**config.mk**
```make
export PLATFORM = ihp-sg13g2
export DESIGN_NAME = ctrl_param_bank
export DESIGN_NICKNAME = d
export VERILOG_FILES = /design/src/rtl/ctrl_param_bank.sv
export SDC_FILE = /design/constraint.sdc
export NUM_CORES = 2
export LEC_CHECK = 0
export BUFFER_PORTS_ARGS = -buffer_cell sg13g2_buf_2
export CORE_UTILIZATION = 54
export DETAILED_ROUTE_END_ITERATION = 8
export MAX_ROUTING_LAYER = Metal4
export PLACE_DENSITY_LB_ADDON = 0.3
export SETUP_SLACK_MARGIN = 0.02
export SLEW_MARGIN = 10
export SYNTH_ARGS = -nofsm -noshare
export SYNTH_HDL_FRONTEND = slang
export SYNTH_SLANG_ARGS = --single-unit
```
**constraint.sdc**
```tcl
create_clock -name clk -period 1.4 [get_ports clk]
set_clock_uncertainty 0.05 [all_clocks]
set_input_delay 0.35 -clock clk [delete_from_list [all_inputs] [get_ports clk]]
set_output_delay 0.35 -clock clk [all_outputs]
set_load 0.05 [all_outputs]
```
**src/rtl/ctrl_param_bank.sv**
```systemverilog
`default_nettype none
// ============================================================================
//  Module   : ctrl_param_bank
//  Brief    : Double-buffered (shadow/active) per-channel, per-slot control
//             parameter bank. Host writes land in shadow; a commit copies
//             shadow to active on the next frame boundary.
//  Options  : CTRL_PARAM_READBACK_EN adds a shadow readback port.
//  Revision : 1.0 - initial release
// ============================================================================
module ctrl_param_bank #(
  parameter int N_CH   = 4,
  parameter int N_SLOT = 4,
  localparam int CW    = $clog2(N_CH),
  localparam int SW    = $clog2(N_SLOT),
  localparam int AW    = 4 + CW + SW
) (
  input  logic                 clk,
  input  logic                 rst_n,
  input  logic                 i_wr_valid,
  output logic                 o_wr_ready,
  input  logic [AW-1:0]        i_wr_addr,
  input  logic [15:0]          i_wr_data,
  output logic                 o_wr_err,
  input  logic                 i_commit,
  input  logic                 i_frame_sync,
  output logic                 o_commit_done,
  input  logic [SW-1:0]        i_slot,
  output logic [16*N_SLOT-1:0] o_ts_time,
  output logic [N_CH*N_CH-1:0] o_pulse_mask,
  output logic [N_CH*8-1:0]    o_pulse_hit,
  output logic [N_CH*8-1:0]    o_pulse_gnd,
  output logic [N_CH*4-1:0]    o_pulse_count,
  output logic [N_CH*16-1:0]   o_pulse_hush,
  output logic [N_CH*CW-1:0]   o_adc_vchn,
  output logic [N_CH*8-1:0]    o_adc_tick,
  output logic [N_CH*8-1:0]    o_adc_ratio
`ifdef CTRL_PARAM_READBACK_EN
  ,
  input  logic                 i_rd_valid,
  input  logic [AW-1:0]        i_rd_addr,
  output logic                 o_rd_valid,
  output logic [15:0]          o_rd_data
`endif
);

  localparam logic [0:0] ST_IDLE = 1'b0;
  localparam logic [0:0] ST_PEND = 1'b1;

  // Shadow copies (host-written)
  logic [15:0]     r_sh_ts    [N_SLOT];
  logic [N_CH-1:0] r_sh_mask  [N_CH][N_SLOT];
  logic [7:0]      r_sh_hit   [N_CH][N_SLOT];
  logic [7:0]      r_sh_gnd   [N_CH][N_SLOT];
  logic [3:0]      r_sh_count [N_CH][N_SLOT];
  logic [15:0]     r_sh_hush  [N_CH][N_SLOT];
  logic [CW-1:0]   r_sh_vchn  [N_CH][N_SLOT];
  logic [7:0]      r_sh_tick  [N_CH][N_SLOT];
  logic [7:0]      r_sh_ratio [N_CH][N_SLOT];
  // Active copies (what the datapath sees)
  logic [15:0]     r_ac_ts    [N_SLOT];
  logic [N_CH-1:0] r_ac_mask  [N_CH][N_SLOT];
  logic [7:0]      r_ac_hit   [N_CH][N_SLOT];
  logic [7:0]      r_ac_gnd   [N_CH][N_SLOT];
  logic [3:0]      r_ac_count [N_CH][N_SLOT];
  logic [15:0]     r_ac_hush  [N_CH][N_SLOT];
  logic [CW-1:0]   r_ac_vchn  [N_CH][N_SLOT];
  logic [7:0]      r_ac_tick  [N_CH][N_SLOT];
  logic [7:0]      r_ac_ratio [N_CH][N_SLOT];

  logic [0:0]    r_state;
  logic          r_wr_err;
  logic          r_commit_done;
  logic          w_wr_acc;
  logic          w_copy;
  logic [3:0]    w_fld;
  logic [CW-1:0] w_ch;
  logic [SW-1:0] w_slot;

  assign w_fld    = i_wr_addr[AW-1 -: 4];
  assign w_ch     = i_wr_addr[SW +: CW];
  assign w_slot   = i_wr_addr[SW-1:0];
  assign w_wr_acc = i_wr_valid && (r_state == ST_IDLE);
  assign w_copy   = (r_state == ST_PEND) && i_frame_sync;

  assign o_wr_ready    = (r_state == ST_IDLE);
  assign o_wr_err      = r_wr_err;
  assign o_commit_done = r_commit_done;

  // Shadow bank: reset to defaults, host writes truncated to field width
  always_ff @(posedge clk or negedge rst_n) begin
    if (!rst_n) begin
      for (int s = 0; s < N_SLOT; s++) begin
        r_sh_ts[s] <= (s == N_SLOT-1) ? 16'd5000 : 16'd9000;
        for (int c = 0; c < N_CH; c++) begin
          r_sh_mask[c][s]  <= N_CH'(1 << c);
          r_sh_hit[c][s]   <= (c == N_CH-1 && s == N_SLOT-1) ? 8'd20  : 8'd100;
          r_sh_gnd[c][s]   <= (c == N_CH-1 && s == N_SLOT-1) ? 8'd180 : 8'd100;
          r_sh_count[c][s] <= (c == N_CH-1 && s == N_SLOT-1) ? 4'd1   : 4'd4;
          r_sh_hush[c][s]  <= 16'd1000;
          r_sh_vchn[c][s]  <= CW'(c);
          r_sh_tick[c][s]  <= 8'd128;
          r_sh_ratio[c][s] <= 8'd8;
        end
      end
    end else if (w_wr_acc) begin
      case (w_fld)
        4'd0: r_sh_ts[w_slot]            <= i_wr_data;
        4'd1: r_sh_mask[w_ch][w_slot]    <= i_wr_data[N_CH-1:0];
        4'd2: r_sh_hit[w_ch][w_slot]     <= i_wr_data[7:0];
        4'd3: r_sh_gnd[w_ch][w_slot]     <= i_wr_data[7:0];
        4'd4: r_sh_count[w_ch][w_slot]   <= i_wr_data[3:0];
        4'd5: r_sh_hush[w_ch][w_slot]    <= i_wr_data;
        4'd6: r_sh_vchn[w_ch][w_slot]    <= i_wr_data[CW-1:0];
        4'd7: r_sh_tick[w_ch][w_slot]    <= i_wr_data[7:0];
        4'd8: r_sh_ratio[w_ch][w_slot]   <= i_wr_data[7:0];
        default: ;
      endcase
    end
  end

  // Active bank: reset to defaults, whole-bank copy from shadow on commit
  always_ff @(posedge clk or negedge rst_n) begin
    if (!rst_n) begin
      for (int s = 0; s < N_SLOT; s++) begin
        r_ac_ts[s] <= (s == N_SLOT-1) ? 16'd5000 : 16'd9000;
        for (int c = 0; c < N_CH; c++) begin
          r_ac_mask[c][s]  <= N_CH'(1 << c);
          r_ac_hit[c][s]   <= (c == N_CH-1 && s == N_SLOT-1) ? 8'd20  : 8'd100;
          r_ac_gnd[c][s]   <= (c == N_CH-1 && s == N_SLOT-1) ? 8'd180 : 8'd100;
          r_ac_count[c][s] <= (c == N_CH-1 && s == N_SLOT-1) ? 4'd1   : 4'd4;
          r_ac_hush[c][s]  <= 16'd1000;
          r_ac_vchn[c][s]  <= CW'(c);
          r_ac_tick[c][s]  <= 8'd128;
          r_ac_ratio[c][s] <= 8'd8;
        end
      end
    end else if (w_copy) begin
      for (int s = 0; s < N_SLOT; s++) begin
        r_ac_ts[s] <= r_sh_ts[s];
        for (int c = 0; c < N_CH; c++) begin
          r_ac_mask[c][s]  <= r_sh_mask[c][s];
          r_ac_hit[c][s]   <= r_sh_hit[c][s];
          r_ac_gnd[c][s]   <= r_sh_gnd[c][s];
          r_ac_count[c][s] <= r_sh_count[c][s];
          r_ac_hush[c][s]  <= r_sh_hush[c][s];
          r_ac_vchn[c][s]  <= r_sh_vchn[c][s];
          r_ac_tick[c][s]  <= r_sh_tick[c][s];
          r_ac_ratio[c][s] <= r_sh_ratio[c][s];
        end
      end
    end
  end

  // Commit FSM: a commit arms PEND; the next frame sync performs the copy.
  // A frame sync coincident with the commit request does not count.
  always_ff @(posedge clk or negedge rst_n) begin
    if (!rst_n) begin
      r_state <= ST_IDLE;
    end else begin
      case (r_state)
        ST_IDLE: if (i_commit)     r_state <= ST_PEND;
        ST_PEND: if (i_frame_sync) r_state <= ST_IDLE;
        default:                   r_state <= ST_IDLE;
      endcase
    end
  end

  // Status pulses, one cycle after the triggering edge
  always_ff @(posedge clk or negedge rst_n) begin
    if (!rst_n) begin
      r_wr_err      <= 1'b0;
      r_commit_done <= 1'b0;
    end else begin
      r_wr_err      <= w_wr_acc && (w_fld > 4'd8);
      r_commit_done <= w_copy;
    end
  end

  generate
    for (genvar s = 0; s < N_SLOT; s++) begin : g_ts
      assign o_ts_time[16*s +: 16] = r_ac_ts[s];
    end

    for (genvar c = 0; c < N_CH; c++) begin : g_ch
      logic [N_CH-1:0] r_mask;
      logic [7:0]      r_hit;
      logic [7:0]      r_gnd;
      logic [3:0]      r_count;
      logic [15:0]     r_hush;
      logic [CW-1:0]   r_vchn;
      logic [7:0]      r_tick;
      logic [7:0]      r_ratio;

      // Registered per-channel view of the active bank for the selected slot
      always_ff @(posedge clk or negedge rst_n) begin
        if (!rst_n) begin
          r_mask  <= N_CH'(1 << c);
          r_hit   <= 8'd100;
          r_gnd   <= 8'd100;
          r_count <= 4'd4;
          r_hush  <= 16'd1000;
          r_vchn  <= CW'(c);
          r_tick  <= 8'd128;
          r_ratio <= 8'd8;
        end else begin
          r_mask  <= r_ac_mask[c][i_slot];
          r_hit   <= r_ac_hit[c][i_slot];
          r_gnd   <= r_ac_gnd[c][i_slot];
          r_count <= r_ac_count[c][i_slot];
          r_hush  <= r_ac_hush[c][i_slot];
          r_vchn  <= r_ac_vchn[c][i_slot];
          r_tick  <= r_ac_tick[c][i_slot];
          r_ratio <= r_ac_ratio[c][i_slot];
        end
      end

      assign o_pulse_mask[N_CH*c +: N_CH] = r_mask;
      assign o_pulse_hit[8*c +: 8]        = r_hit;
      assign o_pulse_gnd[8*c +: 8]        = r_gnd;
      assign o_pulse_count[4*c +: 4]      = r_count;
      assign o_pulse_hush[16*c +: 16]     = r_hush;
      assign o_adc_vchn[CW*c +: CW]       = r_vchn;
      assign o_adc_tick[8*c +: 8]         = r_tick;
      assign o_adc_ratio[8*c +: 8]        = r_ratio;
    end
  endgenerate

`ifdef CTRL_PARAM_READBACK_EN
  logic [3:0]    w_rd_fld;
  logic [CW-1:0] w_rd_ch;
  logic [SW-1:0] w_rd_slot;
  logic [15:0]   w_rd_val;
  logic          r_rd_valid;
  logic [15:0]   r_rd_data;

  assign w_rd_fld  = i_rd_addr[AW-1 -: 4];
  assign w_rd_ch   = i_rd_addr[SW +: CW];
  assign w_rd_slot = i_rd_addr[SW-1:0];

  // Select the addressed shadow entry, zero-extended; unmapped reads give 0
  always_comb begin
    w_rd_val = 16'd0;
    case (w_rd_fld)
      4'd0: w_rd_val = r_sh_ts[w_rd_slot];
      4'd1: w_rd_val = 16'(r_sh_mask[w_rd_ch][w_rd_slot]);
      4'd2: w_rd_val = 16'(r_sh_hit[w_rd_ch][w_rd_slot]);
      4'd3: w_rd_val = 16'(r_sh_gnd[w_rd_ch][w_rd_slot]);
      4'd4: w_rd_val = 16'(r_sh_count[w_rd_ch][w_rd_slot]);
      4'd5: w_rd_val = r_sh_hush[w_rd_ch][w_rd_slot];
      4'd6: w_rd_val = 16'(r_sh_vchn[w_rd_ch][w_rd_slot]);
      4'd7: w_rd_val = 16'(r_sh_tick[w_rd_ch][w_rd_slot]);
      4'd8: w_rd_val = 16'(r_sh_ratio[w_rd_ch][w_rd_slot]);
      default: w_rd_val = 16'd0;
    endcase
  end

  // Readback response one cycle after the request
  always_ff @(posedge clk or negedge rst_n) begin
    if (!rst_n) begin
      r_rd_valid <= 1'b0;
      r_rd_data  <= 16'd0;
    end else begin
      r_rd_valid <= i_rd_valid;
      r_rd_data  <= i_rd_valid ? w_rd_val : 16'd0;
    end
  end

  assign o_rd_valid = r_rd_valid;
  assign o_rd_data  = r_rd_data;
`endif

endmodule
`default_nettype wire
```
* Yosys cells after proc, flatten, opt, wreduce, memory -nomap -nowiden
Cells that the tools add are included.
Word-level totals: bits in registers 2219, logic and storage cells 456, output and inout bits 299, input port bits 31
Cells by class: magnitude comparators 6, reduce and logical (&&, ||, !) cells 15, eq/ne operators 8, muxes and demuxes 124, bitwise operators 4
Operators with widths (count):
- bitwise mux 128 bit | 4
- two-way mux 8 bit | 34
- binary-select mux 8 bit (select 2 bit) | 16
- bitwise mux 256 bit | 1
- bitwise mux 64 bit | 3
- two-way mux 16 bit | 10
- binary-select mux 16 bit (select 2 bit) | 4
- demux 64 bit (select 2 bit) | 1
- two-way mux 4 bit | 17
- binary-select mux 4 bit (select 2 bit) | 8
- demux 16 bit (select 2 bit) | 2
- demux 32 bit (select 2 bit) | 1
- two-way mux 64 bit | 1
- bitwise mux 32 bit | 1
- demux 8 bit (select 2 bit) | 2
- two-way mux 32 bit | 1
- two-way mux 2 bit | 9
- AND reduction 2 bit | 9
- binary-select mux 2 bit (select 2 bit) | 4
- equality test 4 x 3 -> 1 bit, second input constant | 4
- greater-or-equal comparator 3 bit, second input constant | 3
- inverter 2 -> 3 bit | 3
- demux 4 bit (select 2 bit) | 1
- equality test 4 x 2 -> 1 bit, second input constant | 2
- 10 further kinds | 16

* Logic depth before layout (Yosys ltp)
depth in word-level cells 8, mapped depth 11, mapped depth without buffers 4

* Worst setup path before layout
OpenSTA, ideal clock, no wires.
path type input-to-reg, start point in i_wr_addr[4], end point reg r_sh_hush[151] (netlist bit), setup slack 8 ps, path buffers 6, arrival time 1224 ps, stages on the path 10, library setup time 118 ps, path through buf_8 -> nor2b_2 -> buf_2 -> nand3_1 -> buf_4 -> buf_8 -> or2_1 -> buf_8 -> buf_16 -> mux2_1
Between the ends: cells in the longest elaborated chain, start to end 2
Ends and longest elaborated chain:
- start: declaration | line 21 | input logic [AW-1:0] i_wr_addr,
- equality test 4 x 3 -> 1 bit | line 106 | case (w_fld)
- AND reduction 2 bit (no line)
- end signal: indexed assignment | line 112 | 4'd5: r_sh_hush[w_ch][w_slot] <= i_wr_data;
- end: declaration | line 55 | logic [15:0] r_sh_hush [N_CH][N_SLOT];
No other way between the ends. A chain may end at the register's enable or synchronous reset.

* Final worst setup path
start point reg r_state, end point reg r_sh_tick[7] (netlist bit)
Between the ends: cells in the longest elaborated chain, start to end 3
Ends and longest elaborated chain:
- start: declaration | line 70 | logic [0:0] r_state;
- start signal: assignment | line 158 | r_state <= ST_IDLE;
- start signal: assignment | line 161 | ST_IDLE: if (i_commit) r_state <= ST_PEND;
- start signal: assignment | line 162 | ST_PEND: if (i_frame_sync) r_state <= ST_IDLE;
- inverter 1 bit
- logical AND 1 bit | line 82 | assign w_wr_acc = i_wr_valid && (r_state == ST_IDLE);
- AND reduction 2 bit (no line)
- end signal: indexed assignment | line 114 | 4'd7: r_sh_tick[w_ch][w_slot] <= i_wr_data[7:0];
- end: declaration | line 57 | logic [7:0] r_sh_tick [N_CH][N_SLOT];
No other way between the ends.

==> flow_metrics.env <==
export IMPL_antenna_found_initial=2
export IMPL_fmax_mhz=681.4
export IMPL_finalCriticalPeriod_ps=1468
export IMPL_vias=48174
export IMPL_num_io_pins=330
export IMPL_finalMaxSlewViolations=0
export IMPL_netlist_instances=5437
export IMPL_clockBufferDepth=4
export IMPL_grt_total_usage=0.1525
export IMPL_critPathLaunchType="flop"
export IMPL_synth_top_area_share=0.6746
export IMPL_power_density_nw_per_um2=827.3
export IMPL_cts_tree="done"
export IMPL_die_area_um2=337900
export IMPL_nWellTaps=0
export IMPL_dr_pass1_iters=5
export IMPL_start_util=0.5424
export IMPL_crit_path_end_kind="flop"
export IMPL_yosysMostFrequentCell="dfrbpq_1"
export IMPL_gp_congestion=0.6515
export IMPL_dp_hpwl_um=216700
export IMPL_cts_max_level=6
export IMPL_drt_total_wl_um=296400
export IMPL_grt_max_degree=17
export IMPL_viasPerCell=6.889
export IMPL_maxSlewHeadroom=0.8599
export IMPL_wl_per_cell_um=42.38
export IMPL_yosysSeqAreaShare=0.6746
export IMPL_ys_flop_type="dfrbpq_1"
export IMPL_crit_type="flop to flop"
export IMPL_crit_path_end="r_sh_tick[7]"
export IMPL_synth_common_cells="dfrbpq_1 (2219), mux2_1 (1756), o21ai_1 (341)"
export IMPL_worst_slack_ps=-67.58
export IMPL_io_buffer_count=329
export IMPL_chipHeight_um=581.3
export IMPL_clkTransAtPathRegs_ps=20
export IMPL_synth_area_per_cell_um2=29.64
export IMPL_outcome="finished with violations"
export IMPL_drv_fanout=1
export IMPL_utilization=0.6601
export IMPL_die_w_um=581.3
export IMPL_fillCellCount=11704
export IMPL_ant_nets=0
export IMPL_yosys_register_bits=2219
export IMPL_nets=6981
export IMPL_violations="max-fanout violations, negative setup slack"
export IMPL_cp_arrival_ps=1750
export IMPL_grt_pass1_vias=53957
export IMPL_coreArea_um2=297100
export IMPL_rsz0062_at_grt="true"
export IMPL_final_cells=6993
export IMPL_final_period_utilization=1.048
export IMPL_finalHoldViolations=0
export IMPL_worstMarginPinSlew_ps=351.3
export IMPL_setup_worst_path_start="r_state"
export IMPL_max_cap_viol_count=0
export IMPL_p_leak_uw=8.267
export IMPL_cts_root_buf="buf_16"
export IMPL_r2r_end="r_sh_tick[7]"
export IMPL_drive_gt1_frac=0.2333
export IMPL_drtIter0Drc=2101
export IMPL_grt_pass1_wl_um=439200
export IMPL_reg2reg_slack_ps=-70
export IMPL_synth_warnings=1
export IMPL_r2r_start="r_state"
export IMPL_wl_metal3_um=138400
export IMPL_dr_wl_metal4_um=2717
export IMPL_insertion_delay_ps=450
export IMPL_fp_row_count=144
export IMPL_setup_viol=270
export IMPL_yosys_area_top_type="dfrbpq_1"
export IMPL_total_power_uw=162200
export IMPL_drc=0
export IMPL_rr_worst_depth=8
export IMPL_hold_path_class="primary input to flop"
export IMPL_crit_fanout=8
export IMPL_cts_sinks=2219
export IMPL_post_place_ws_ps=-613.0
export IMPL_synth_area_leaders="dfrbpq_1 (67%), mux2_1 (20%), mux4_1 (5.5%), o21ai_1 (1.9%), buf_2 (1.1%)"
export IMPL_gr_total_overflow=0
export IMPL_dp_cells=6557
export IMPL_cp_required_ps=1680
export IMPL_area_delta_synth_final_pct=21.70
export IMPL_peakVddDrop_mv=16.68
export IMPL_cts_made_buffers=359
export IMPL_synthesis_area_um2=161100
export IMPL_wl_metal2_um=155200
export IMPL_synth_nets=5468
export IMPL_ys_types=25
critical path, cell delays in order, from the launching register on:
cell,delay [ps]
dfrbpq_2,180
nor2b_2,140
buf_8,130
buf_1,120
nand3_1,200
buf_4,140
nor2_1,90
buf_8,130
mux2_1,160
logic make-up after synthesis:
logic type / synth area share
AOI/OAI and AO/OA: 0.01920
buffers and inverters: 0.03799
DFF: 0.6746
muxes: 0.2526
and+or+nand+nor: 0.01560
where the power goes:
part	total, uW	switching (uW)	internal [uW]
clock	61300	19600	41700
combinational	9760	4660	5100
sequential	91100	1060	90100
state kept, by name, summed over array words and instances, names as in the netlist, 64 cells and up:
signal and flops:
r_ac_count 64, r_sh_count 64, r_sh_ratio 128, r_sh_ts 64
g_ch.r_hush 64, o_ts_time 64, r_sh_tick 128, r_ac_mask 64
r_sh_gnd 128, r_ac_ratio 128, r_ac_gnd 128, r_ac_hush 256
r_sh_mask 64, r_sh_hush 256, r_ac_hit 128, r_ac_tick 128
r_sh_hit 128
worst min-delay path by stage:
| stage | from | to | cells after the start |
|---|---|---|---|
| after global routing | i_wr_data[2] | r_sh_hush[34] | 3 |
| after floorplan | r_sh_hush[240] | r_sh_hush[240] | 2 |
| after CTS | i_wr_data[2] | r_sh_hush[34] | 3 |
| after global placement | r_sh_hush[245] | r_sh_hush[245] | 2 |
| final | i_wr_data[7] | r_sh_hit[15] | 2 |
| after detailed placement | r_sh_gnd[4] | r_ac_gnd[4] | 2 |
layer usage:
layer,GRT usage,vias up,part of all wire
Metal4,0.0004982,0,0.0092
Metal2,0.2590,23248,0.52
Metal3,0.1894,426,0.47
Metal5,-,-,0
Metal1,-,24500,-
stage by stage:
step           area [um2]  setup TNS (ps)  hold WS [ps]
4_1_cts            195200           -2767         5.519
5_1_grt            196100          -19880         30.06
6_report           196100           -4665         136.5
2_1_floorplan      161200               0         212.3
3_3_place_gp       175800         -418640         221.6
3_5_place_dp       175900         -424990         222.4
final cells by class:
cell class	instances	area, um2	area share
flip-flops and latches	2219	108700	0.5544
repair buffers	1643	22160	0.1130
multi-input cells	2624	46390	0.2366
diodes	2	10.89	0.00005551
clock buffers	402	18230	0.09299
inverters	103	586.1	0.002989
placed cells by master, fill, tap and decap left out, types with 5 or more instances in the layout:
cell,synthesis,layout
buf_4,98,186
nand2_1,132,131
dfrbpq_2,0,8
inv_2,0,5
buf_8,34,381
mux4_1,232,232
dlygate4sd3_1,0,9
nand4_1,12,12
buf_1,156,483
mux2_1,1756,1756
nand3_1,11,11
nor2_1,22,8
buf_2,193,542
o21ai_1,341,341
nor2b_1,6,5
inv_1,103,95
dfrbpq_1,2219,2211
or2_1,48,35
or2_2,0,13
buf_16,10,444
nor2_2,28,42
nand2b_1,25,25
repair_timing:
item / CTS / global route
pin swaps: 11 / 24
hold buffers: 9 / 0
setup buffers: 5 / 19
hold endpoints to repair: 22 / 0
gates resized for setup: 134 / 107
endpoints found under the setup margin: 813 / 1341
(Power assumes the default switching activity.)
